**src/rtl/spi_pkg.sv**
```systemverilog
// -----------------------------------------------------------------------------
// spi_pkg
// Shared definitions for the SPI command scheduler slice:
//   - sched_state_t         : scheduler FSM state encoding
//   - DEF_LENGTH_SEND_C     : default controller->peripheral word width
//   - DEF_LENGTH_RECIEVED_C : default peripheral->controller word width
// -----------------------------------------------------------------------------
package spi_pkg;

    localparam int DEF_LENGTH_SEND_C     = 8;
    localparam int DEF_LENGTH_RECIEVED_C = 16;

    typedef enum logic [2:0] {
        S_IDLE,
        S_LAUNCH,
        S_WAIT,
        S_STORE,
        S_GAP
    } sched_state_t;

endpackage

```
**src/rtl/spi_sched_fifo.sv**
```systemverilog
// -----------------------------------------------------------------------------
// spi_sched_fifo
// Synchronous FIFO, parameterised width and depth (DEPTH power of 2, >= 2).
// Ports:
//   i_clk, i_rst_n  : clock, asynchronous active-low reset
//   i_push, i_wdata : write request and data
//   i_pop           : read request (head advances)
//   o_rdata         : head entry, '0 while empty
//   o_full, o_empty : occupancy flags
//   o_count         : number of stored entries (log2(DEPTH)+1 bits)
// A push while full is accepted when a pop happens in the same cycle; a pop
// while empty is ignored, so a simultaneous push still lands.
// -----------------------------------------------------------------------------
module spi_sched_fifo #(
    parameter int WIDTH = 8,
    parameter int DEPTH = 4
) (
    input  logic                     i_clk,
    input  logic                     i_rst_n,
    input  logic                     i_push,
    input  logic [WIDTH-1:0]         i_wdata,
    input  logic                     i_pop,
    output logic [WIDTH-1:0]         o_rdata,
    output logic                     o_full,
    output logic                     o_empty,
    output logic [$clog2(DEPTH):0]   o_count
);

    localparam int            AW       = $clog2(DEPTH);
    localparam logic [AW:0]   FULL_CNT = DEPTH[AW:0];

    logic [WIDTH-1:0] r_mem [DEPTH];
    logic [AW-1:0]    r_wr_ptr;
    logic [AW-1:0]    r_rd_ptr;
    logic [AW:0]      r_count;
    logic             w_do_push;
    logic             w_do_pop;

    assign w_do_pop  = i_pop && (r_count != '0);
    assign w_do_push = i_push && ((r_count != FULL_CNT) || w_do_pop);

    always_ff @(posedge i_clk or negedge i_rst_n) begin
        if (!i_rst_n) begin
            r_wr_ptr <= '0;
            r_rd_ptr <= '0;
            r_count  <= '0;
        end else begin
            if (w_do_push) r_wr_ptr <= r_wr_ptr + 1'b1;
            if (w_do_pop)  r_rd_ptr <= r_rd_ptr + 1'b1;
            case ({w_do_push, w_do_pop})
                2'b10:   r_count <= r_count + 1'b1;
                2'b01:   r_count <= r_count - 1'b1;
                default: r_count <= r_count;
            endcase
        end
    end

    always_ff @(posedge i_clk) begin
        if (w_do_push) r_mem[r_wr_ptr] <= i_wdata;
    end

    assign o_rdata = (r_count == '0) ? '0 : r_mem[r_rd_ptr];
    assign o_full  = (r_count == FULL_CNT);
    assign o_empty = (r_count == '0);
    assign o_count = r_count;

endmodule

```
**src/rtl/spi_cmd_scheduler.sv**
```systemverilog
// -----------------------------------------------------------------------------
// spi_cmd_scheduler
// Queues host words in a TX FIFO, launches one SPI transaction per word and
// stores each returned word in an RX FIFO. A transaction is only launched
// when an RX slot is free, so the RX push after spi_done can never overflow.
// Ports:
//   clk, rst                      : clock, asynchronous active-low reset
//   tx_valid/tx_ready/tx_data     : host -> TX FIFO
//   rx_valid/rx_ready/rx_data     : RX FIFO -> host (rx_data is the head)
//   data_send_c, start_comm       : word and one-cycle start pulse to SPI
//   spi_done, spi_rx_word         : completion pulse and returned word
//   busy                          : FSM not in IDLE
//   err, err_clr                  : sticky timeout flag and its clear
// Build option: define SPI_SCHED_TIMEOUT_EN to bound WAIT to TIMEOUT cycles;
// otherwise err is tied low and err_clr is ignored.
// -----------------------------------------------------------------------------
module spi_cmd_scheduler
    import spi_pkg::*;
#(
    parameter int LENGTH_SEND_C     = DEF_LENGTH_SEND_C,
    parameter int LENGTH_RECIEVED_C = DEF_LENGTH_RECIEVED_C,
    parameter int DEPTH             = 4,
    parameter int GAP               = 2,
    parameter int TIMEOUT           = 64
) (
    input  logic                         clk,
    input  logic                         rst,
    input  logic                         tx_valid,
    output logic                         tx_ready,
    input  logic [LENGTH_SEND_C-1:0]     tx_data,
    output logic                         rx_valid,
    input  logic                         rx_ready,
    output logic [LENGTH_RECIEVED_C-1:0] rx_data,
    output logic [LENGTH_SEND_C-1:0]     data_send_c,
    output logic                         start_comm,
    input  logic                         spi_done,
    input  logic [LENGTH_RECIEVED_C-1:0] spi_rx_word,
    output logic                         busy,
    output logic                         err,
    input  logic                         err_clr
);

    localparam int            GW         = (GAP > 1) ? $clog2(GAP) : 1;
    localparam int            GAP_LAST_I = (GAP > 0) ? GAP - 1 : 0;
    localparam logic [GW-1:0] GAP_LAST   = GAP_LAST_I[GW-1:0];

    sched_state_t                 r_state;
    sched_state_t                 w_state_nxt;
    logic [LENGTH_SEND_C-1:0]     r_data_send;
    logic [LENGTH_RECIEVED_C-1:0] r_rx_word;
    logic [GW-1:0]                r_gap_cnt;

    logic                         w_tx_push, w_tx_pop, w_tx_full, w_tx_empty;
    logic                         w_rx_push, w_rx_pop, w_rx_full, w_rx_empty;
    logic [LENGTH_SEND_C-1:0]     w_tx_rdata;
    logic [$clog2(DEPTH):0]       w_unused_tx_count;
    logic [$clog2(DEPTH):0]       w_unused_rx_count;
    logic                         w_launch_ok;
    logic                         w_timeout;

    assign w_tx_push = tx_valid && !w_tx_full;
    assign w_rx_pop  = rx_ready && !w_rx_empty;
    // A host pop in the same cycle frees the slot this launch reserves.
    assign w_launch_ok = !w_tx_empty && (!w_rx_full || w_rx_pop);

    spi_sched_fifo #(.WIDTH(LENGTH_SEND_C), .DEPTH(DEPTH)) u_tx_fifo (
        .i_clk   (clk),
        .i_rst_n (rst),
        .i_push  (w_tx_push),
        .i_wdata (tx_data),
        .i_pop   (w_tx_pop),
        .o_rdata (w_tx_rdata),
        .o_full  (w_tx_full),
        .o_empty (w_tx_empty),
        .o_count (w_unused_tx_count)
    );

    spi_sched_fifo #(.WIDTH(LENGTH_RECIEVED_C), .DEPTH(DEPTH)) u_rx_fifo (
        .i_clk   (clk),
        .i_rst_n (rst),
        .i_push  (w_rx_push),
        .i_wdata (r_rx_word),
        .i_pop   (w_rx_pop),
        .o_rdata (rx_data),
        .o_full  (w_rx_full),
        .o_empty (w_rx_empty),
        .o_count (w_unused_rx_count)
    );

    always_comb begin
        w_state_nxt = r_state;
        w_tx_pop    = 1'b0;
        w_rx_push   = 1'b0;
        case (r_state)
            S_IDLE: begin
                if (w_launch_ok) begin
                    w_tx_pop    = 1'b1;
                    w_state_nxt = S_LAUNCH;
                end
            end
            S_LAUNCH: w_state_nxt = S_WAIT;
            S_WAIT: begin
                if (spi_done)       w_state_nxt = S_STORE;
                else if (w_timeout) w_state_nxt = (GAP > 0) ? S_GAP : S_IDLE;
            end
            S_STORE: begin
                w_rx_push   = 1'b1;
                w_state_nxt = (GAP > 0) ? S_GAP : S_IDLE;
            end
            S_GAP: begin
                if (r_gap_cnt == GAP_LAST) w_state_nxt = S_IDLE;
            end
            default: w_state_nxt = S_IDLE;
        endcase
    end

    always_ff @(posedge clk or negedge rst) begin
        if (!rst) begin
            r_state     <= S_IDLE;
            r_data_send <= '0;
            r_rx_word   <= '0;
            r_gap_cnt   <= '0;
        end else begin
            r_state <= w_state_nxt;
            if (w_tx_pop) r_data_send <= w_tx_rdata;
            if ((r_state == S_WAIT) && spi_done) r_rx_word <= spi_rx_word;
            if (r_state == S_GAP) r_gap_cnt <= r_gap_cnt + 1'b1;
            else                  r_gap_cnt <= '0;
        end
    end

`ifdef SPI_SCHED_TIMEOUT_EN
    localparam int            TW       = (TIMEOUT > 1) ? $clog2(TIMEOUT) : 1;
    localparam int            T_LAST_I = (TIMEOUT > 0) ? TIMEOUT - 1 : 0;
    localparam logic [TW-1:0] T_LAST   = T_LAST_I[TW-1:0];

    logic [TW-1:0] r_wait_cnt;
    logic          r_err;

    // The slot reserved at launch is released simply by not pushing to RX.
    assign w_timeout = (r_state == S_WAIT) && !spi_done && (r_wait_cnt == T_LAST);

    always_ff @(posedge clk or negedge rst) begin
        if (!rst) begin
            r_wait_cnt <= '0;
            r_err      <= 1'b0;
        end else begin
            if (r_state == S_WAIT) r_wait_cnt <= r_wait_cnt + 1'b1;
            else                   r_wait_cnt <= '0;
            if (w_timeout)    r_err <= 1'b1;
            else if (err_clr) r_err <= 1'b0;
        end
    end

    assign err = r_err;
`else
    logic w_unused_cfg;

    assign w_timeout    = 1'b0;
    assign err          = 1'b0;
    assign w_unused_cfg = err_clr | (TIMEOUT > 0);
`endif

    assign tx_ready    = !w_tx_full;
    assign rx_valid    = !w_rx_empty;
    assign data_send_c = r_data_send;
    assign start_comm  = (r_state == S_LAUNCH);
    assign busy        = (r_state != S_IDLE);

endmodule

```
**config.mk**
```make
export PLATFORM = ihp-sg13g2
export DESIGN_NAME = spi_cmd_scheduler
export DESIGN_NICKNAME = d
export VERILOG_FILES = /design/src/rtl/spi_pkg.sv /design/src/rtl/spi_sched_fifo.sv /design/src/rtl/spi_cmd_scheduler.sv
export SDC_FILE = /design/constraint.sdc
export NUM_CORES = 1
export LEC_CHECK = 0
export CORE_MARGIN = 25
export CORE_UTILIZATION = 45
export DETAILED_ROUTE_END_ITERATION = 10
export DONT_BUFFER_PORTS = 1
export GPL_TIMING_DRIVEN = 0
export PLACE_DENSITY = 0.63
export SLEW_MARGIN = 20
export SYNTH_ARGS = -nofsm -noshare
export SYNTH_HDL_FRONTEND = slang
export SYNTH_HIERARCHICAL = 1
export SYNTH_SLANG_ARGS = --single-unit
export TNS_END_PERCENT = 20
```
**constraint.sdc**
```tcl
create_clock -name clk -period 1.6 [get_ports clk]
set_clock_uncertainty 0.1 [all_clocks]
set_input_delay 0.08 -clock clk [delete_from_list [all_inputs] [get_ports clk]]
set_output_delay 0.08 -clock clk [all_outputs]
set_load 0.05 [all_outputs]
```
**ihp-sg13g2_excerpts/config.mk**
```make
# Excerpt of ihp-sg13g2/config.mk
# A value set with ?= is a default, which the design's own settings replace.
export DONT_USE_CELLS += \
sg13g2_lgcp_1 \
sg13g2_sighold \
sg13g2_slgcp_1 \
sg13g2_dfrbp_2
export MIN_ROUTING_LAYER    ?= Metal2
export MAX_ROUTING_LAYER    ?= Metal5
```
**ihp-sg13g2_excerpts/tech.lef**
```lef
# Excerpt of ihp-sg13g2/lef/sg13g2_tech.lef
LAYER Metal2
  TYPE ROUTING ;
  DIRECTION VERTICAL ;
  PITCH 0.48 ;
  WIDTH 0.20 ;
END Metal2
LAYER Metal3
  TYPE ROUTING ;
  DIRECTION HORIZONTAL ;
  PITCH 0.42 ;
  WIDTH 0.20 ;
END Metal3
LAYER Metal4
  TYPE ROUTING ;
  DIRECTION VERTICAL ;
  PITCH 0.48 ;
  WIDTH 0.20 ;
END Metal4
LAYER Metal5
  TYPE ROUTING ;
  DIRECTION HORIZONTAL ;
  PITCH 0.42 ;
  WIDTH 0.20 ;
END Metal5
# Excerpt of ihp-sg13g2/lef/sg13g2_stdcell.lef
SITE CoreSite
  CLASS CORE ;
  SIZE 0.48 BY 3.78 ;
END CoreSite
```
**ihp-sg13g2_excerpts/setRC.tcl**
```tcl
# Excerpt of ihp-sg13g2/setRC.tcl
# kohm/um and pF/um, for estimates until the routed wires are extracted.
set_layer_rc -layer Metal2 -resistance 2.53519E-03 -capacitance 1.69121E-04
set_layer_rc -layer Metal3 -resistance 1.54329E-03 -capacitance 1.82832E-04
set_layer_rc -layer Metal4 -resistance 6.31424E-04 -capacitance 1.66454E-04
set_layer_rc -layer Metal5 -resistance 6.84051E-04 -capacitance 8.57431E-05
set_wire_rc -signal -resistance 2.07259E-03 -capacitance 1.73072E-04
set_wire_rc -clock -resistance 2.48603E-03 -capacitance 1.44812E-04
```
**ihp-sg13g2_excerpts/cells.lib**
```liberty
/* Excerpt of the cell library that the flow read, with its values unchanged. It holds, for a
   selection of cell families, the type with the most total area after synthesis of the first run.
   Some cells of the worst setup path after synthesis of the first run are included. Some of that
   path's arcs have their delay table, with only the index points near the path's slews and loads.
   Of an arc's conditions, only those that set its delay on the path are kept. The other tables are
   samples, cut to their first index points. Other cells, attributes and tables are omitted. */
/* ihp-sg13g2/lib/sg13g2_stdcell_typ_1p20V_25C.lib */
library (sg13g2_stdcell_typ_1p20V_25C) {
  delay_model : table_lookup;
  capacitive_load_unit (1,pf);
  leakage_power_unit : "1pW";
  time_unit : "1ns";
  voltage_unit : "1V";
  input_threshold_pct_fall : 50;
  input_threshold_pct_rise : 50;
  nom_temperature : 25;
  nom_voltage : 1.2;
  output_threshold_pct_fall : 50;
  output_threshold_pct_rise : 50;
  slew_lower_threshold_pct_fall : 20;
  slew_lower_threshold_pct_rise : 20;
  slew_upper_threshold_pct_fall : 80;
  slew_upper_threshold_pct_rise : 80;
  operating_conditions (sg13g2_stdcell_typ_1p20V_25C) {
    process : 1;
    temperature : 25;
    voltage : 1.2;
  }
  lu_table_template (TIMING_DELAY_7x7ds1) {
    variable_1 : input_net_transition;
    variable_2 : total_output_net_capacitance;
  }
  power_lut_template (passive_POWER_7x1ds1) {
    variable_1 : input_transition_time;
  }
  cell (sg13g2_a21oi_2) {
    area : 14.5152;
    pin (Y) {
      direction : "output";
      function : "!((A1*A2)+B1)";
      max_capacitance : 0.6;
      timing () {
        related_pin : "A2";
        timing_sense : negative_unate;
        timing_type : combinational;
        cell_fall (TIMING_DELAY_7x7ds1) {
          index_1 ("0.0186, 0.0966");
          index_2 ("0.001, 0.0468, 0.078");
          values ( \
            "0.0407251, 0.137925, 0.202065", \
            "0.0687005, 0.175312, 0.239961" \
          );
        }
      }
    }
    pin (A1) {
      direction : "input";
      capacitance : 0.00581304;
    }
    pin (A2) {
      direction : "input";
      capacitance : 0.00608028;
    }
    pin (B1) {
      direction : "input";
      capacitance : 0.00564011;
    }
  }
  cell (sg13g2_buf_16) {
    area : 45.36;
    pin (X) {
      direction : "output";
      function : "A";
      max_capacitance : 4.8;
      timing () {
        related_pin : "A";
        timing_sense : positive_unate;
        timing_type : combinational;
        cell_fall (TIMING_DELAY_7x7ds1) {
          index_1 ("0.0186, 0.0966");
          index_2 ("0.001, 0.3744, 0.624");
          values ( \
            "0.0631229, 0.12956, 0.165312", \
            "0.100157, 0.167888, 0.203552" \
          );
        }
      }
    }
    pin (A) {
      direction : "input";
      capacitance : 0.0170499;
    }
  }
  cell (sg13g2_buf_4) {
    area : 14.5152;
    pin (X) {
      direction : "output";
      function : "A";
      max_capacitance : 1.2;
      timing () {
        related_pin : "A";
        timing_sense : positive_unate;
        timing_type : combinational;
        cell_rise (TIMING_DELAY_7x7ds1) {
          index_1 ("0.0186, 0.0966");
          index_2 ("0.001, 0.0936");
          values ( \
            "0.0708627, 0.146472", \
            "0.112562, 0.189354" \
          );
        }
      }
    }
    pin (A) {
      direction : "input";
      capacitance : 0.00370215;
    }
  }
  cell (sg13g2_dfrbpq_1) {
    area : 48.9888;
    cell_leakage_power : 510.516;
    pin (Q) {
      direction : "output";
      function : "IQ";
      max_capacitance : 0.3;
      timing () {
        related_pin : "CLK";
        timing_sense : non_unate;
        timing_type : rising_edge;
        cell_fall (TIMING_DELAY_7x7ds1) {
          index_1 ("0.0186, 0.0966");
          index_2 ("0.001, 0.0234, 0.039");
          values ( \
            "0.154285, 0.209118, 0.243731", \
            "0.191894, 0.246853, 0.281603" \
          );
        }
      }
    }
    pin (CLK) {
      direction : "input";
      capacitance : 0.00276968;
      internal_power () {
        rise_power (passive_POWER_7x1ds1) {
          index_1 ("0.0186, 0.0966");
          values ( \
            "0.0110468, 0.0106605" \
          );
        }
      }
    }
    pin (D) {
      direction : "input";
      capacitance : 0.00141962;
    }
    pin (RESET_B) {
      direction : "input";
      capacitance : 0.00508666;
    }
    ff (IQ,IQN) {
      clear : "RESET_B'";
      clocked_on : "CLK";
      next_state : "D";
    }
  }
  cell (sg13g2_mux2_1) {
    area : 18.144;
    cell_leakage_power : 246.339;
    pin (X) {
      direction : "output";
      function : "(!S*A0)+(S*A1)";
      max_capacitance : 0.3;
      timing () {
        related_pin : "S";
        timing_sense : negative_unate;
        timing_type : combinational;
        when : "(A0 * !A1)";
        cell_fall (TIMING_DELAY_7x7ds1) {
          index_1 ("0.0186, 0.0966, 0.174");
          index_2 ("0.001, 0.0234");
          values ( \
            "0.138607, 0.204684", \
            "0.171992, 0.237997", \
            "0.193266, 0.259153" \
          );
        }
      }
    }
    pin (A0) {
      direction : "input";
      capacitance : 0.00278055;
    }
    pin (A1) {
      direction : "input";
      capacitance : 0.00288461;
    }
    pin (S) {
      direction : "input";
      capacitance : 0.00505031;
    }
  }
  cell (sg13g2_nand3b_1) {
    area : 12.7008;
    pin (Y) {
      direction : "output";
      function : "!(!A_N*B*C)";
      max_capacitance : 0.3;
      timing () {
        related_pin : "B";
        timing_sense : negative_unate;
        timing_type : combinational;
        cell_rise (TIMING_DELAY_7x7ds1) {
          index_1 ("0.0186, 0.0966");
          index_2 ("0.001, 0.0234");
          values ( \
            "0.0291764, 0.0932452", \
            "0.0570372, 0.136611" \
          );
        }
      }
    }
    pin (A_N) {
      direction : "input";
      capacitance : 0.00222256;
    }
    pin (B) {
      direction : "input";
      capacitance : 0.00297309;
    }
    pin (C) {
      direction : "input";
      capacitance : 0.00298984;
    }
  }
  cell (sg13g2_nor2b_1) {
    area : 9.072;
    cell_leakage_power : 130.258;
    pin (Y) {
      direction : "output";
      function : "!(A+!B_N)";
      max_capacitance : 0.3;
    }
    pin (A) {
      direction : "input";
      capacitance : 0.00292348;
    }
    pin (B_N) {
      direction : "input";
      capacitance : 0.00226593;
    }
  }
  cell (sg13g2_nor2b_2) {
    area : 12.7008;
    pin (Y) {
      direction : "output";
      function : "!(A+!B_N)";
      max_capacitance : 0.6;
      timing () {
        related_pin : "A";
        timing_sense : negative_unate;
        timing_type : combinational;
        cell_rise (TIMING_DELAY_7x7ds1) {
          index_1 ("0.0186, 0.0966");
          index_2 ("0.001, 0.0468, 0.078");
          values ( \
            "0.0307219, 0.166918, 0.257092", \
            "0.0513053, 0.202243, 0.292557" \
          );
        }
      }
    }
    pin (A) {
      direction : "input";
      capacitance : 0.00567165;
    }
    pin (B_N) {
      direction : "input";
      capacitance : 0.00268047;
    }
  }
}
```
# Word-level counts from Yosys, hierarchy flattened
# Memories as Yosys holds them, arrays and structs flattened. A register that Yosys moved wholly into a read port is not among the register bits.
# Index checks and enable logic that the tools add are counted.
word_totals:
  ff_bits: 34
  ramBits: 96
  inputBits: 30
  wordCells: 75
  memories: 2
op_classes:
  addsub: 9
  eq_ne: 15
  mux: 15
  reduce_logical: 25
memory_table:
  columns: ["memory", "depth", "word_bits", "rd", "rd_ports_with_merged_regs", "wr", "line", "source"]
  rows:
  - ["u_rx_fifo.r_mem", 4, 16, 1, 0, 1, "spi_sched_fifo.sv:32", "logic [WIDTH-1:0] r_mem [DEPTH];"]
  - ["u_tx_fifo.r_mem", 4, 8, 1, 1, 1, "spi_sched_fifo.sv:32", null]
op_table:
  columns: ["cell", "count"]
  rows:
  - ["16-bit two-way mux", 1]
  - ["3-bit case mux with 5 select lines", 1]
  - ["3-bit case mux with 2 select lines", 2]
  - ["3-bit equality test, second input constant", 3]
  - ["3-bit logical NOT", 3]
  - ["3-bit two-way mux", 3]
  - ["3-bit nonzero test", 3]
  - ["2-bit by 1-bit adder with 2-bit output, second input constant", 4]
  - ["1-bit logical AND", 8]
  - ["1-bit two-way mux", 8]
  - ["3-bit by 1-bit adder with 3-bit output, second input constant", 2]
  - ["3-bit by 2-bit equality test with 1-bit output, second input constant", 2]
  - ["2-bit inequality test, second input constant", 3]
  - ["3-bit inequality test, second input constant", 2]
  - ["3-bit by 1-bit subtractor with 3-bit output, second input constant", 2]
  - ["1-bit logical NOT", 5]
  - ["2-bit by 1-bit equality test with 1-bit output, second input constant", 2]
  - ["2-bit equality test, second input constant", 2]
  - ["2-bit nonzero test", 2]
  - ["3-bit by 1-bit equality test with 1-bit output, second input constant", 1]
  - ["1-bit logical OR", 3]
  - ["3-bit AND reduction", 1]
  - ["1-bit adder, second input constant", 1]

# Logic depth before layout (Yosys ltp)
# Gate-level depths: netlist of the first run.
logic_depth:
  depth_word: 12
  depth_mapped: 11
  mapped_depth_nobuf: 8

# By module
# Netlist of the first run, hierarchy kept.
modules_own_cells:
  columns: ["mod", "n_inst", "cells_per_inst", "area_per_inst_um2", "seq_area_each_um2"]
  rows:
  - ["spi_sched_fifo (u_rx_fifo)", 1, 222, 6139.9, 3478.2]
  - ["spi_sched_fifo (u_tx_fifo)", 1, 137, 3470.9, 1910.6]
  - ["spi_cmd_scheduler", 1, 79, 2090.2, 1371.7]

# Worst setup path after synthesis of the first run
# Ideal clock, no wire load.
synth_timing:
  path_kind: "register -> register"
  from: "register u_rx_fifo.r_count[0], in the netlist u_rx_fifo/o_count[0]"
  to: "memory u_tx_fifo.r_mem[0][0]"
  setup_time_ns: 0.122
  arrival_ns: 1.450
  path_slack_ns: -0.072
  stages_incl_launch_ff: 12
  n_path_buf: 4
  path_cell_list: "dfrbpq_1 nor3_2 buf_1 nand2b_1 a21oi_2 buf_8 buf_16 nor2b_2 nand2_2 nand3b_1 buf_4 mux2_1"
synth_between:
  elab_chain_len: 12
  word_cells_on_any_way: 14
  classes_between: "eq/ne (1); mux (4); reduce/logical (9)"
synth_rtl:
  columns: ["item", "line", "source"]
  rows:
  - ["start, declared", "spi_sched_fifo.sv:35", "logic [AW:0] r_count;"]
  - ["start signal, assigned", "spi_sched_fifo.sv:51", "2'b10: r_count <= r_count + 1'b1;"]
  - ["start signal, assigned", "spi_sched_fifo.sv:52", "2'b01: r_count <= r_count - 1'b1;"]
  - ["start signal, assigned", "spi_sched_fifo.sv:53", "default: r_count <= r_count;"]
  - ["3-bit logical NOT", "spi_sched_fifo.sv:64", "assign o_empty = (r_count == '0);"]
  - ["via w_rx_empty", "spi_cmd_scheduler.sv:54", "logic w_rx_push, w_rx_pop, w_rx_full, w_rx_empty;"]
  - ["1-bit logical NOT", "spi_cmd_scheduler.sv:62", "assign w_rx_pop = rx_ready && !w_rx_empty;"]
  - ["1-bit logical AND", "spi_cmd_scheduler.sv:62", null]
  - ["1-bit logical OR", "spi_cmd_scheduler.sv:64", "assign w_launch_ok = !w_tx_empty && (!w_rx_full || w_rx_pop);"]
  - ["1-bit logical AND", "spi_cmd_scheduler.sv:64", null]
  - ["1-bit two-way mux", "spi_cmd_scheduler.sv:96", "if (w_launch_ok) begin"]
  - ["1-bit two-way mux", "spi_cmd_scheduler.sv:94", "case (r_state)"]
  - ["via w_tx_pop", "spi_cmd_scheduler.sv:53", "logic w_tx_push, w_tx_pop, w_tx_full, w_tx_empty;"]
  - ["1-bit logical AND", "spi_sched_fifo.sv:39", "assign w_do_pop = i_pop && (r_count != '0);"]
  - ["1-bit logical OR", "spi_sched_fifo.sv:40", "assign w_do_push = i_push && ((r_count != FULL_CNT) || w_do_pop);"]
  - ["1-bit logical AND", "spi_sched_fifo.sv:40", null]
  - ["1-bit two-way mux", "spi_sched_fifo.sv:59", "if (w_do_push) r_mem[r_wr_ptr] <= i_wdata;"]
  - ["1-bit two-way mux (not written as such)", "spi_sched_fifo.sv:59", null]
  - ["end, declared", "spi_sched_fifo.sv:32", null]
# The timed path passes the listed nets, and every way through them passes these cells.

# Worst setup path after layout of the first run
layout_timing:
  from: "register u_rx_fifo.r_rd_ptr[0]"
  to: "output port rx_data[6]"
layout_between:
  elab_chain_len: 2
layout_rtl:
  columns: ["item", "line", "source"]
  rows:
  - ["start, declared", "spi_sched_fifo.sv:34", "logic [AW-1:0] r_rd_ptr;"]
  - ["start signal, assigned", "spi_sched_fifo.sv:49", "if (w_do_pop) r_rd_ptr <= r_rd_ptr + 1'b1;"]
  - ["memory read 4 x 16 bit", null, null]
  - ["16-bit two-way mux", "spi_sched_fifo.sv:62", "assign o_rdata = (r_count == '0) ? '0 : r_mem[r_rd_ptr];"]
  - ["end, declared", "spi_cmd_scheduler.sv:33", "output logic [LENGTH_RECIEVED_C-1:0] rx_data,"]
# No other way between the ends.

# Use of the excerpt's cells after synthesis of the first run
synth_cell_usage:
  columns: ["cell_type", "count", "total_area_um2"]
  rows:
  - ["dfrbpq_1", 138, 6760.5]
  - ["mux2_1", 108, 1959.6]
  - ["nor2b_1", 31, 281.2]
  - ["buf_16", 4, 181.4]
  - ["buf_4", 5, 72.6]
  - ["nor2b_2", 4, 50.8]
  - ["a21oi_2", 3, 43.5]
  - ["nand3b_1", 3, 38.1]
  - ["other types (32)", 142, 2313.3]
  - ["all cells", 438, 11701.0]

# Worst setup path after synthesis of the first run, arc by arc
# Ideal clock, no wire load.
synth_launch:
  path_kind: "register -> register"
  launch_clk_at_ns: 0.0000
synth_path_arcs:
  columns: ["cell_type", "pins", "edges", "input_slew_ns", "output_load_pF", "arc_delay_ns", "t_out_ns"]
  rows:
  - ["dfrbpq_1", "CLK -> Q", "rise -> fall", 0.0000, 0.0285, 0.2115, 0.2115]
  - ["nor3_2", "A -> Y", "fall -> rise", 0.0939, 0.0263, 0.2082, 0.4196]
  - ["buf_1", "A -> X", "rise -> rise", 0.2013, 0.0322, 0.2009, 0.6205]
  - ["nand2b_1", "A_N -> Y", "rise -> rise", 0.1400, 0.0091, 0.1212, 0.7417]
  - ["a21oi_2", "A2 -> Y", "rise -> fall", 0.0526, 0.0084, 0.0693, 0.8110]
  - ["buf_8", "A -> X", "fall -> fall", 0.0493, 0.0568, 0.0975, 0.9085]
  - ["buf_16", "A -> X", "fall -> fall", 0.0374, 0.0329, 0.0778, 0.9863]
  - ["nor2b_2", "A -> Y", "fall -> rise", 0.0228, 0.0147, 0.0727, 1.0590]
  - ["nand2_2", "B -> Y", "rise -> fall", 0.0792, 0.0082, 0.0693, 1.1283]
  - ["nand3b_1", "B -> Y", "fall -> rise", 0.0519, 0.0039, 0.0501, 1.1784]
  - ["buf_4", "A -> X", "rise -> rise", 0.0401, 0.0408, 0.1150, 1.2934]
  - ["mux2_1", "S -> X", "rise -> fall", 0.0575, 0.0014, 0.1565, 1.4499]
synth_capture:
  arrival_ns: 1.4499
  required_time_ns: 1.3783
  path_slack_ns: -0.0716

==> run summary, run 1 <==
The routed design has 21,100 um of wire. The critical path capture point type is an output pin. Ranked by total cell area, the synthesized netlist is headed by sg13g2_dfrbpq_1, sg13g2_mux2_1, sg13g2_mux4_1. The most used flip-flop cell after synthesis is sg13g2_dfrbpq_1.

The peak fanout along the critical path came out at 8. The final critical-path setup slack is 0.0817 ns. In this run the worst setup path begins at u_rx_fifo/r_rd_ptr[0]. The top cell type by area accounts for 57.8% of the synthesized area. The global-route usage over all layers is 6.34%. The final-stage net count came out at 694. The total overflow left after global routing is 0. The growth of design area from synthesis to finish is 30.5%. The transition at the pin with the smallest max-transition slack is 0.469 ns.

During tapcell insertion the tool placed 0 well taps. The top-level I/O count is 59. The number of clock sinks is 138. The layout has 1,198 filler cells. In this run the mean area of a mapped cell was 26.7 um2.

The clock slew at the register clock pins of the worst setup and hold paths came out at 0.02 ns. The number of port buffers is 0. The initial antenna violation count came out at 0. The run finished, with violations left. The peak-usage layer in the global routing report is Metal2. Measured on the finished design, the core utilization comes to 59.8%.

The reported max-cap violation count is 0. The number of design rule violations left after detail routing came out at 0. The checks that failed: max-fanout violations. In this run the clock root is driven by a sg13g2_buf_8. The number of levels in the clock H-tree came out at 5.

The mean routed wirelength per cell is 31.4 um. The routed layout has 3,875 vias. The count of unique library cells instantiated by Yosys is 40.

Across all hold checks on the routed design, the worst slack comes to 0.105 ns. The first routing iteration left 160 violations. Clock latency on the worst-skew pair, taken at its later pin, is 0.36 ns. For the worst flop-to-flop path, the logic depth is 12. The total count of hold-check failures in the final report came to 0. The cell count after synthesis is 438. The detail route stage leaves a number of antenna-violating nets equal to 0. The first-pass GRT wire length came out at 31,700 um. Total power for the finished layout comes to 17.2 mW.

The routing usage on Metal3 came out at 9.59%. The area of the die came out at 44,600 um2. Setup repair after global routing could not meet its margin everywhere. The Metal2 usage came out at 16.5%. In this run the worst hold path is classified as in -> reg. The maximum clock rate came out at 659 MHz. The Yosys warning count came out at 5. The instance area after placement is 12,500 um2. Cells with a size suffix above 1 make up 21.8% of the layout. The overall die height is 211 um. The power per unit of standard cell area is 1120 nW/um2. The first detailed-routing pass ran for 4 iterations. The area of the core came out at 25,500 um2.

The worst setup slack before clock tree synthesis came out at -1.15 ns. The path with the worst hold slack has its endpoint at r_rx_word[8]. The routability congestion estimate from global placement is 0.484. The startpoint identified for the worst register-to-register timing path is u_rx_fifo/o_count[0]. The slack of the worst reg-to-reg path came out at 0.10 ns. Setup violations remaining at the end of the flow were counted as 0.

The Metal4 global-route usage is 0.00979%. The post-DP HPWL is 14,100 um. The sequential share of the synthesized area is 57.8%. Data arrives at the worst endpoint at 1.34 ns. The max-slew headroom at the worst pin is 81.3%.

The final count of pins violating max slew is 0. The number of max-fanout violations in the final report was 1. The largest net degree at the start of global routing is 43.

The number of global-route vias before repair is 4,292. TritonCTS built the clock tree. The number of CTS-inserted buffers came out at 49. The most area-hungry cell type in the Yosys netlist is sg13g2_dfrbpq_1.

The number of synthesized register bits came out at 138. The required time of the critical path came out at 1.42 ns. Dividing the final minimum period by the clock period gives 94.9%. Using the TritonRoute via totals, the vias-per-cell ratio works out to 5.76. The peak supply drop came out at 11.9 mV. The antenna diode count came out at 0.

The initial core utilization is 45.8%. The number of standard-cell rows in the floorplan is 42. The hold path startpoint is spi_rx_word[8]. The buffer levels on the longest clock path is 3. The static leakage power came out at 788 nW. The cell area that synthesis handed to floorplanning was 11,700 um2. The critical path launch point type is a flip-flop. The post-layout minimum cycle time is 1.52 ns. Summing all non-filler instances in the final layout gives an area of 15,300 um2. The classification of the worst setup path is reg -> out. The width of the chip came out at 211 um.

The end of the worst register-to-register path is u_rx_fifo/r_mem[2][13]. The number of cells on the worst hold path is 2.
==> timing repair <==
action / 4_1_cts / 5_1_grt
cloned: 0 / 0
hold buffers: 33 / 2
pin swaps: 2 / 7
gates resized for setup: 63 / 23
endpoints found under the setup margin: 135 / 99
setup buffers: 20 / 8
endpoints found under the hold margin: 94 / 5
==> cell families (layout without fill, tap and decap cells) <==
kind of cell,Yosys count,in the layout,synth area share (%)
other,3,97,0.186
XOR/XNOR,11,11,1.36
flip-flops,138,138,57.8
buffers and inverters,35,176,5.12
multiplexers,144,144,26.6
AO/OA/AOI/OAI,16,16,1.41
AND/OR/NAND/NOR,91,91,7.54
==> report_power, final <==
group	internal, mW	switching (mW)	total (mW)
logic	3.03	2.07	5.10
clock network	2.98	1.26	4.24
registers	6.97	0.842	7.82
==> critical path: stages (launching register included) <==
cell and delay (ns):
sg13g2_dfrbpq_1 0.17, sg13g2_buf_4 0.09, sg13g2_buf_16 0.09, sg13g2_buf_8 0.08, sg13g2_buf_16 0.08, sg13g2_mux4_1 0.21
sg13g2_nor2b_2 0.26
==> per-stage QoR <==
step                      setup TNS (ns)  instances
final                                  0        673
after CTS                          -1.30        660
after global routing             -0.0106        673
after floorplan                        0        532
after detailed placement          -94.54        549
after global placement            -35.27        532
==> placed cells by master (no fill, tap or decap), types with 4 or more instances in the layout <==
cell type	Yosys	final
sg13g2_a21oi_1	5	5
sg13g2_buf_1	3	35
sg13g2_buf_16	4	26
sg13g2_buf_2	4	7
sg13g2_buf_4	5	6
sg13g2_buf_8	10	48
sg13g2_dfrbpq_1	138	131
sg13g2_dfrbpq_2	0	7
sg13g2_dlygate4sd3_1	0	35
sg13g2_inv_1	8	16
sg13g2_mux2_1	108	108
sg13g2_mux2_2	12	12
sg13g2_mux4_1	24	24
sg13g2_nand2_1	8	8
sg13g2_nor2_1	10	10
sg13g2_nor2_2	4	4
sg13g2_nor2b_1	31	14
sg13g2_nor2b_2	4	21
sg13g2_nor3_1	5	4
sg13g2_o21ai_1	6	6
sg13g2_tiehi	2	96
sg13g2_xnor2_1	6	6
sg13g2_xor2_1	5	5
==> worst max path at each step <==
stage                       endpoint  slack, ns  cells after the start
3_5_place_dp   u_tx_fifo/r_mem[0][0]      -1.15                     15
6_report                  rx_data[6]       0.08                      6
2_1_floorplan  u_tx_fifo/r_mem[1][0]       0.01                     11
3_3_place_gp   u_tx_fifo/r_mem[0][0]      -0.43                     11
5_1_grt                   rx_data[3]      -0.01                      6
4_1_cts        u_tx_fifo/r_mem[0][0]      -0.06                     13
==> registers in the layout, indices dropped and copies added, names as in the netlist <==
register            cells
u_rx_fifo/r_mem        64
u_tx_fifo/r_mem        32
r_rx_word              16
data_send_c             8
r_state                 3
u_rx_fifo/o_count       3
u_tx_fifo/o_count       3
u_rx_fifo/r_rd_ptr      2
u_rx_fifo/r_wr_ptr      2
u_tx_fifo/r_rd_ptr      2
u_tx_fifo/r_wr_ptr      2
r_gap_cnt               1
==> routing by layer <==
| metal | vias to the layer above | wire length (um) |
|---|---|---|
| Metal1 | 2066 | - |
| Metal2 | 1781 | 12300 |
| Metal3 | 28 | 8740 |
| Metal4 | 0 | 98 |
| Metal5 | - | 0 |
==> cells in the mapped netlist, types with 2 or more instances <==
| cell type | number |
|---|---|
| sg13g2_a21oi_1 | 5 |
| sg13g2_a21oi_2 | 3 |
| sg13g2_a22oi_1 | 2 |
| sg13g2_and2_1 | 4 |
| sg13g2_and3_1 | 2 |
| sg13g2_and4_1 | 2 |
| sg13g2_buf_1 | 3 |
| sg13g2_buf_16 | 4 |
| sg13g2_buf_2 | 4 |
| sg13g2_buf_4 | 5 |
| sg13g2_buf_8 | 10 |
| sg13g2_dfrbpq_1 | 138 |
| sg13g2_inv_1 | 8 |
| sg13g2_mux2_1 | 108 |
| sg13g2_mux2_2 | 12 |
| sg13g2_mux4_1 | 24 |
| sg13g2_nand2_1 | 8 |
| sg13g2_nand2_2 | 2 |
| sg13g2_nand2b_1 | 4 |
| sg13g2_nand3_1 | 3 |
| sg13g2_nand3b_1 | 3 |
| sg13g2_nor2_1 | 10 |
| sg13g2_nor2_2 | 4 |
| sg13g2_nor2b_1 | 31 |
| sg13g2_nor2b_2 | 4 |
| sg13g2_nor3_1 | 5 |
| sg13g2_o21ai_1 | 6 |
| sg13g2_or2_2 | 2 |
| sg13g2_tiehi | 2 |
| sg13g2_xnor2_1 | 6 |
| sg13g2_xor2_1 | 5 |
==> cell type report <==
type | instances | area (um2) | share of cell area [%]
buffer | 22 | 495 | 3.24
clock buffer | 50 | 1510 | 9.90
sequential | 138 | 6770 | 44.4
timing repair buffer | 85 | 1280 | 8.39
multi-input combinational | 262 | 4400 | 28.8
inverter | 9 | 54.4 | 0.356
tie | 97 | 704 | 4.61
clock inverter | 10 | 54.4 | 0.356
No activity file was read; power rests on OpenSTA's default activity.
==> run 2: changes to the inputs <==
Settings changed: SYNTH_HIERARCHICAL 1 to not set.
==> run 2 against run 1 <==
  * The run still ends with max-fanout violations unresolved
  * Sequential power up 2%
  * Maximum frequency down 1.3%
  * Count of clock-buffer cells in the layout down 1
  * Highest routed layer unchanged
  * Register-to-register slack about the same
==> run summary, run 2 <==
The flow ran to the end, but the final reports show violations. The checks that failed: max-fanout violations. The largest registers in the layout are u_rx_fifo.r_mem x64, u_tx_fifo.r_mem x32, r_rx_word x16.

The top cell type's share of synthesized area came out at 59.3% (+1.5 points). The post-DP HPWL came out at 13,400 um (-5.1%). In this run the clock root is driven by a sg13g2_buf_8.

The area of the core is 24,500 um2 (-3.8%). The largest net degree at the start of global routing is 43 (unchanged). The share of the clock period used by the worst path was 96.1% (+1.2 points).

The commonest register cell after synthesis is sg13g2_dfrbpq_1. The combinational power share came out at 23.6% (-6.1 points). The Metal4 wire length is 201 um (+110%). The number of max-fanout violations in the final report is 1 (unchanged). The number of design rule violations left after detail routing is 0 (unchanged).

The growth of design area from synthesis to finish is 26.3%. The number of global-route vias before repair came out at 4,140 (-3.5%). The max-slew headroom at the worst pin came out at 73.1% (-8.2 points).

The maximum cell stage delay along the critical path came to 0.24 ns (-0.02 ns). Setup repair after global routing could not meet its margin everywhere. The relative contribution of sequential cells to total power is 49.9% (+4.3 points). The number of levels in the clock H-tree came out at 5 (unchanged). The top-level I/O count is 59 (unchanged).

The Yosys warning count was 1 (-4). The area of the die was 43,800 um2 (-1.9%). The fraction of layout instances using a drive strength above 1 came out at 15.8% (-6.0 points). The required time of the critical path came out at 1.42 ns (about the same). TritonCTS built the clock tree. The static leakage power came to 764 nW (-3.0%). In the layout the commonest cells are sg13g2_dfrbpq_1, sg13g2_mux2_1, sg13g2_tiehi. The number of iterations in the first detailed-routing pass is 4 (unchanged). The initial core utilization came out at 46.5% (+0.64 points).

The wire length on Metal2 was 11,000 um (-11%). The launch point of the worst path is u_rx_fifo.r_rd_ptr[0]. The per-instance average area after synthesis came out at 27.0 um2 (+0.96%).

The critical path capture point type is an output pin. The number of clock sinks came out at 138 (unchanged). In the post-synthesis netlist, the biggest area contributors are sg13g2_dfrbpq_1, sg13g2_mux2_1, sg13g2_mux4_1.

The clock power share is 26.5% (+1.8 points). The overall die height came out at 209 um (-0.96%). The classification of the worst setup path is reg -> out. In this run the critical register-to-register path is launched from u_rx_fifo.o_count[1]. The remaining antenna violation count came out at 0 (unchanged).

The count of routing violations after the opening detailed-route iteration came to 105 (-34%). The critical path arrival is 1.36 ns (+0.02 ns). The number of CTS-inserted buffers came out at 49 (unchanged).

The cell count after synthesis was 423 (-3.4%). The total congestion overflow was 0 (unchanged). The critical path launch point type is a flip-flop. The total count of hold-check failures in the final report came to 0 (unchanged).

The power per unit of standard cell area is 1100 nW/um2 (-1.7%). The sequential share of the synthesized area came out at 59.3% (+1.5 points). The net switching power of the design is 3.60 mW (-14%). The antenna diode count is 0 (unchanged). The reported max-cap violation count came out at 0 (unchanged). The number of port buffers is 0 (unchanged). The slack of the worst reg-to-reg path is 0.09 ns (about the same).

The count of unique library cells instantiated by Yosys was 29 (-28%). The routability congestion estimate from global placement was 0.476 (-1.7%). The most area-hungry cell type in the Yosys netlist is sg13g2_dfrbpq_1. Leaving out fill and tap cells, the most frequent cell in the layout is sg13g2_dfrbpq_1. The maximum clock rate came out at 650 MHz (-1.3%). The total of endpoints with negative setup slack in the final report is 0 (unchanged).

The number of synthesized register bits came out at 138 (unchanged). The peak fanout along the critical path is 8 (unchanged). The total via count in the routed design was 3,698 (-4.6%). The buffers inserted during post-CTS setup optimization came out at 0 (-100%). The initial antenna violation count is 0 (unchanged). The cell seen most often among critical-path stages is sg13g2_buf_8. The ratio of routed vias to standard cells came out at 5.92 (+2.8%).

The transition at the pin with the smallest max-transition slack was 0.674 ns (+0.205 ns). The post-synthesis instance area came out at 11,400 um2 (-2.5%). The clock insertion delay at the later pin of the skew report came out at 0.37 ns (about the same). Counting instances in the post-synthesis netlist gives the leading cell types as sg13g2_dfrbpq_1, sg13g2_mux2_1, sg13g2_mux4_1. The final wirelength is 19,700 um (-6.6%).

The first-pass GRT wire length is 30,300 um (-4.5%). The total power came out at 15.9 mW (-7.2%). The final count of pins violating max slew is 0 (unchanged).

The startpoint identified for the worst hold timing path is spi_rx_word[8]. The number of standard-cell rows in the floorplan came out at 41 (-2.4%). The peak supply drop was 9.01 mV (-24%). The final instance count without filler cells was 625 (-7.1%). The width of the chip came out at 209 um (-0.96%). The flip-flop count of the largest register after layout is 64 (unchanged). The global-route usage over all layers came out at 6.06% (-0.28 points). The cell with the most instances after synthesis is sg13g2_dfrbpq_1. The buffer levels on the longest clock path came to 3 (unchanged). The clock slew at the register clock pins of the worst setup and hold paths came out at 0.02 ns (about the same). The worst min-delay path category is in -> reg. The register with the most flip-flops in the final layout is u_rx_fifo.r_mem. The wire length on Metal3 came to 8580 um (-1.8%). The mean routed wirelength per cell came to 31.6 um (+0.61%). The slowest stage of the critical path belongs to the cell sg13g2_mux4_1. The cell internal power dissipation came out at 12.3 mW (-5.1%). The switching portion of total power is 22.6% (-1.7 points). The inserted tap cell count is 0 (unchanged). The post-layout minimum cycle time is 1.54 ns (+0.0192 ns). The final-stage net count is 647 (-6.8%). The critical path goes through buf_2 -> buf_8 -> buf_8 -> buf_8 -> mux4_1 -> and2_2. The instance count after placement with tap cells included is 534 (-2.7%).
==> run 2: cell types whose count changed in the layout (fill, tap and decap cells not counted), sizes merged, moves of 3 or more <==
| cell | delta |
|---|---|
| a21oi | -3 |
| buf | -18 |
| nor2 | -3 |
| o21ai | +3 |
| nor2b | -35 |
| dlygate4sd3 | -7 |
| and4 | -3 |
| or3 | +5 |
| and2 | +15 |
| nand2 | -3 |
| xor2 | -3 |
==> run 2: final cells by class <==
type	count	area, um2
inverters	8	43.5
multi-input cells	240	4080
tie cells	97	704
flip-flops and latches	138	6760
clock inverters	10	54.4
fillers	1160	10100
clock buffers	49	1500
plain buffers	33	541
repair buffers	50	726
==> run 2: metrics by stage <==
stage / TNS [ns] / hold slack [ns] / instance area (um2) / utilization [%] / setup slack (ns)
finish: 0 / 0.0997 / 14400 / 58.7 / 0.0624
global route: -0.00738 / 0.0657 / 14400 / 58.7 / -0.00460
CTS: 0 / 0.0653 / 14300 / 58.4 / 0.000407
detailed placement: -2.44 / 0.110 / 12200 / 49.8 / -0.327
global placement: 0 / 0.107 / 12100 / 49.3 / 0.0604
floorplan: 0 / 0.0770 / 12100 / - / 0.376
==> run 2: cells by family (layout without fill, tap and decap cells) <==
group	after synthesis	after routing	share of synthesized area [%]
mux	146	146	27.4
buf+inv	43	150	5.03
xor+xnor	10	10	1.27
compound gates	16	16	1.37
other cells	2	97	0.127
simple gates	68	68	5.53
flops	138	138	59.3
==> run 2: routing by layer <==
metal | global-route usage, % | share of wire [%] | vias up
Metal1 | - | - | 1958
Metal2 | 15.2 | 56 | 1708
Metal3 | 9.65 | 43 | 32
Metal4 | 0 | 1.0 | 0
Metal5 | 0 | 0 | -
==> run 2: final timing paths <==
kind | to | cells past startpoint
setup / recovery | rx_data[14] | 6
setup reg to reg | u_rx_fifo.r_mem[2][15] | 9
hold / removal | r_rx_word[8] | 2
hold reg to reg | r_gap_cnt | 1
max in group asynchronous | u_rx_fifo.r_rd_ptr[0] | 3
min in group asynchronous | u_rx_fifo.r_rd_ptr[1] | 2
==> run 2: critical path, delay by kind of cell, from the launching register on <==
kind                   cells  cell delay (ns)
buffers and inverters      4             0.42
muxes                      1             0.24
DFF                        1             0.17
and+or+nand+nor            1             0.16
==> run 2: what timing repair did <==
action	4_1_cts	5_1_grt
setup endpoints to repair	31	20
pin swaps	1	2
hold buffers	28	0
gates resized for setup	29	8
hold endpoints to repair	97	0
==> run 2: power groups by stage <==
| stage | Clock, mW | Combinational [mW] | Sequential (mW) |
|---|---|---|---|
| finish | 4.22 | 3.75 | 7.95 |
| global route | 4.44 | 4.04 | 8.11 |
| CTS | 4.27 | 3.74 | 7.97 |
| detailed placement | 0 | 3.57 | 7.96 |
| global placement | 0 | 3.41 | 7.89 |
| floorplan | 0 | 2.99 | 7.68 |
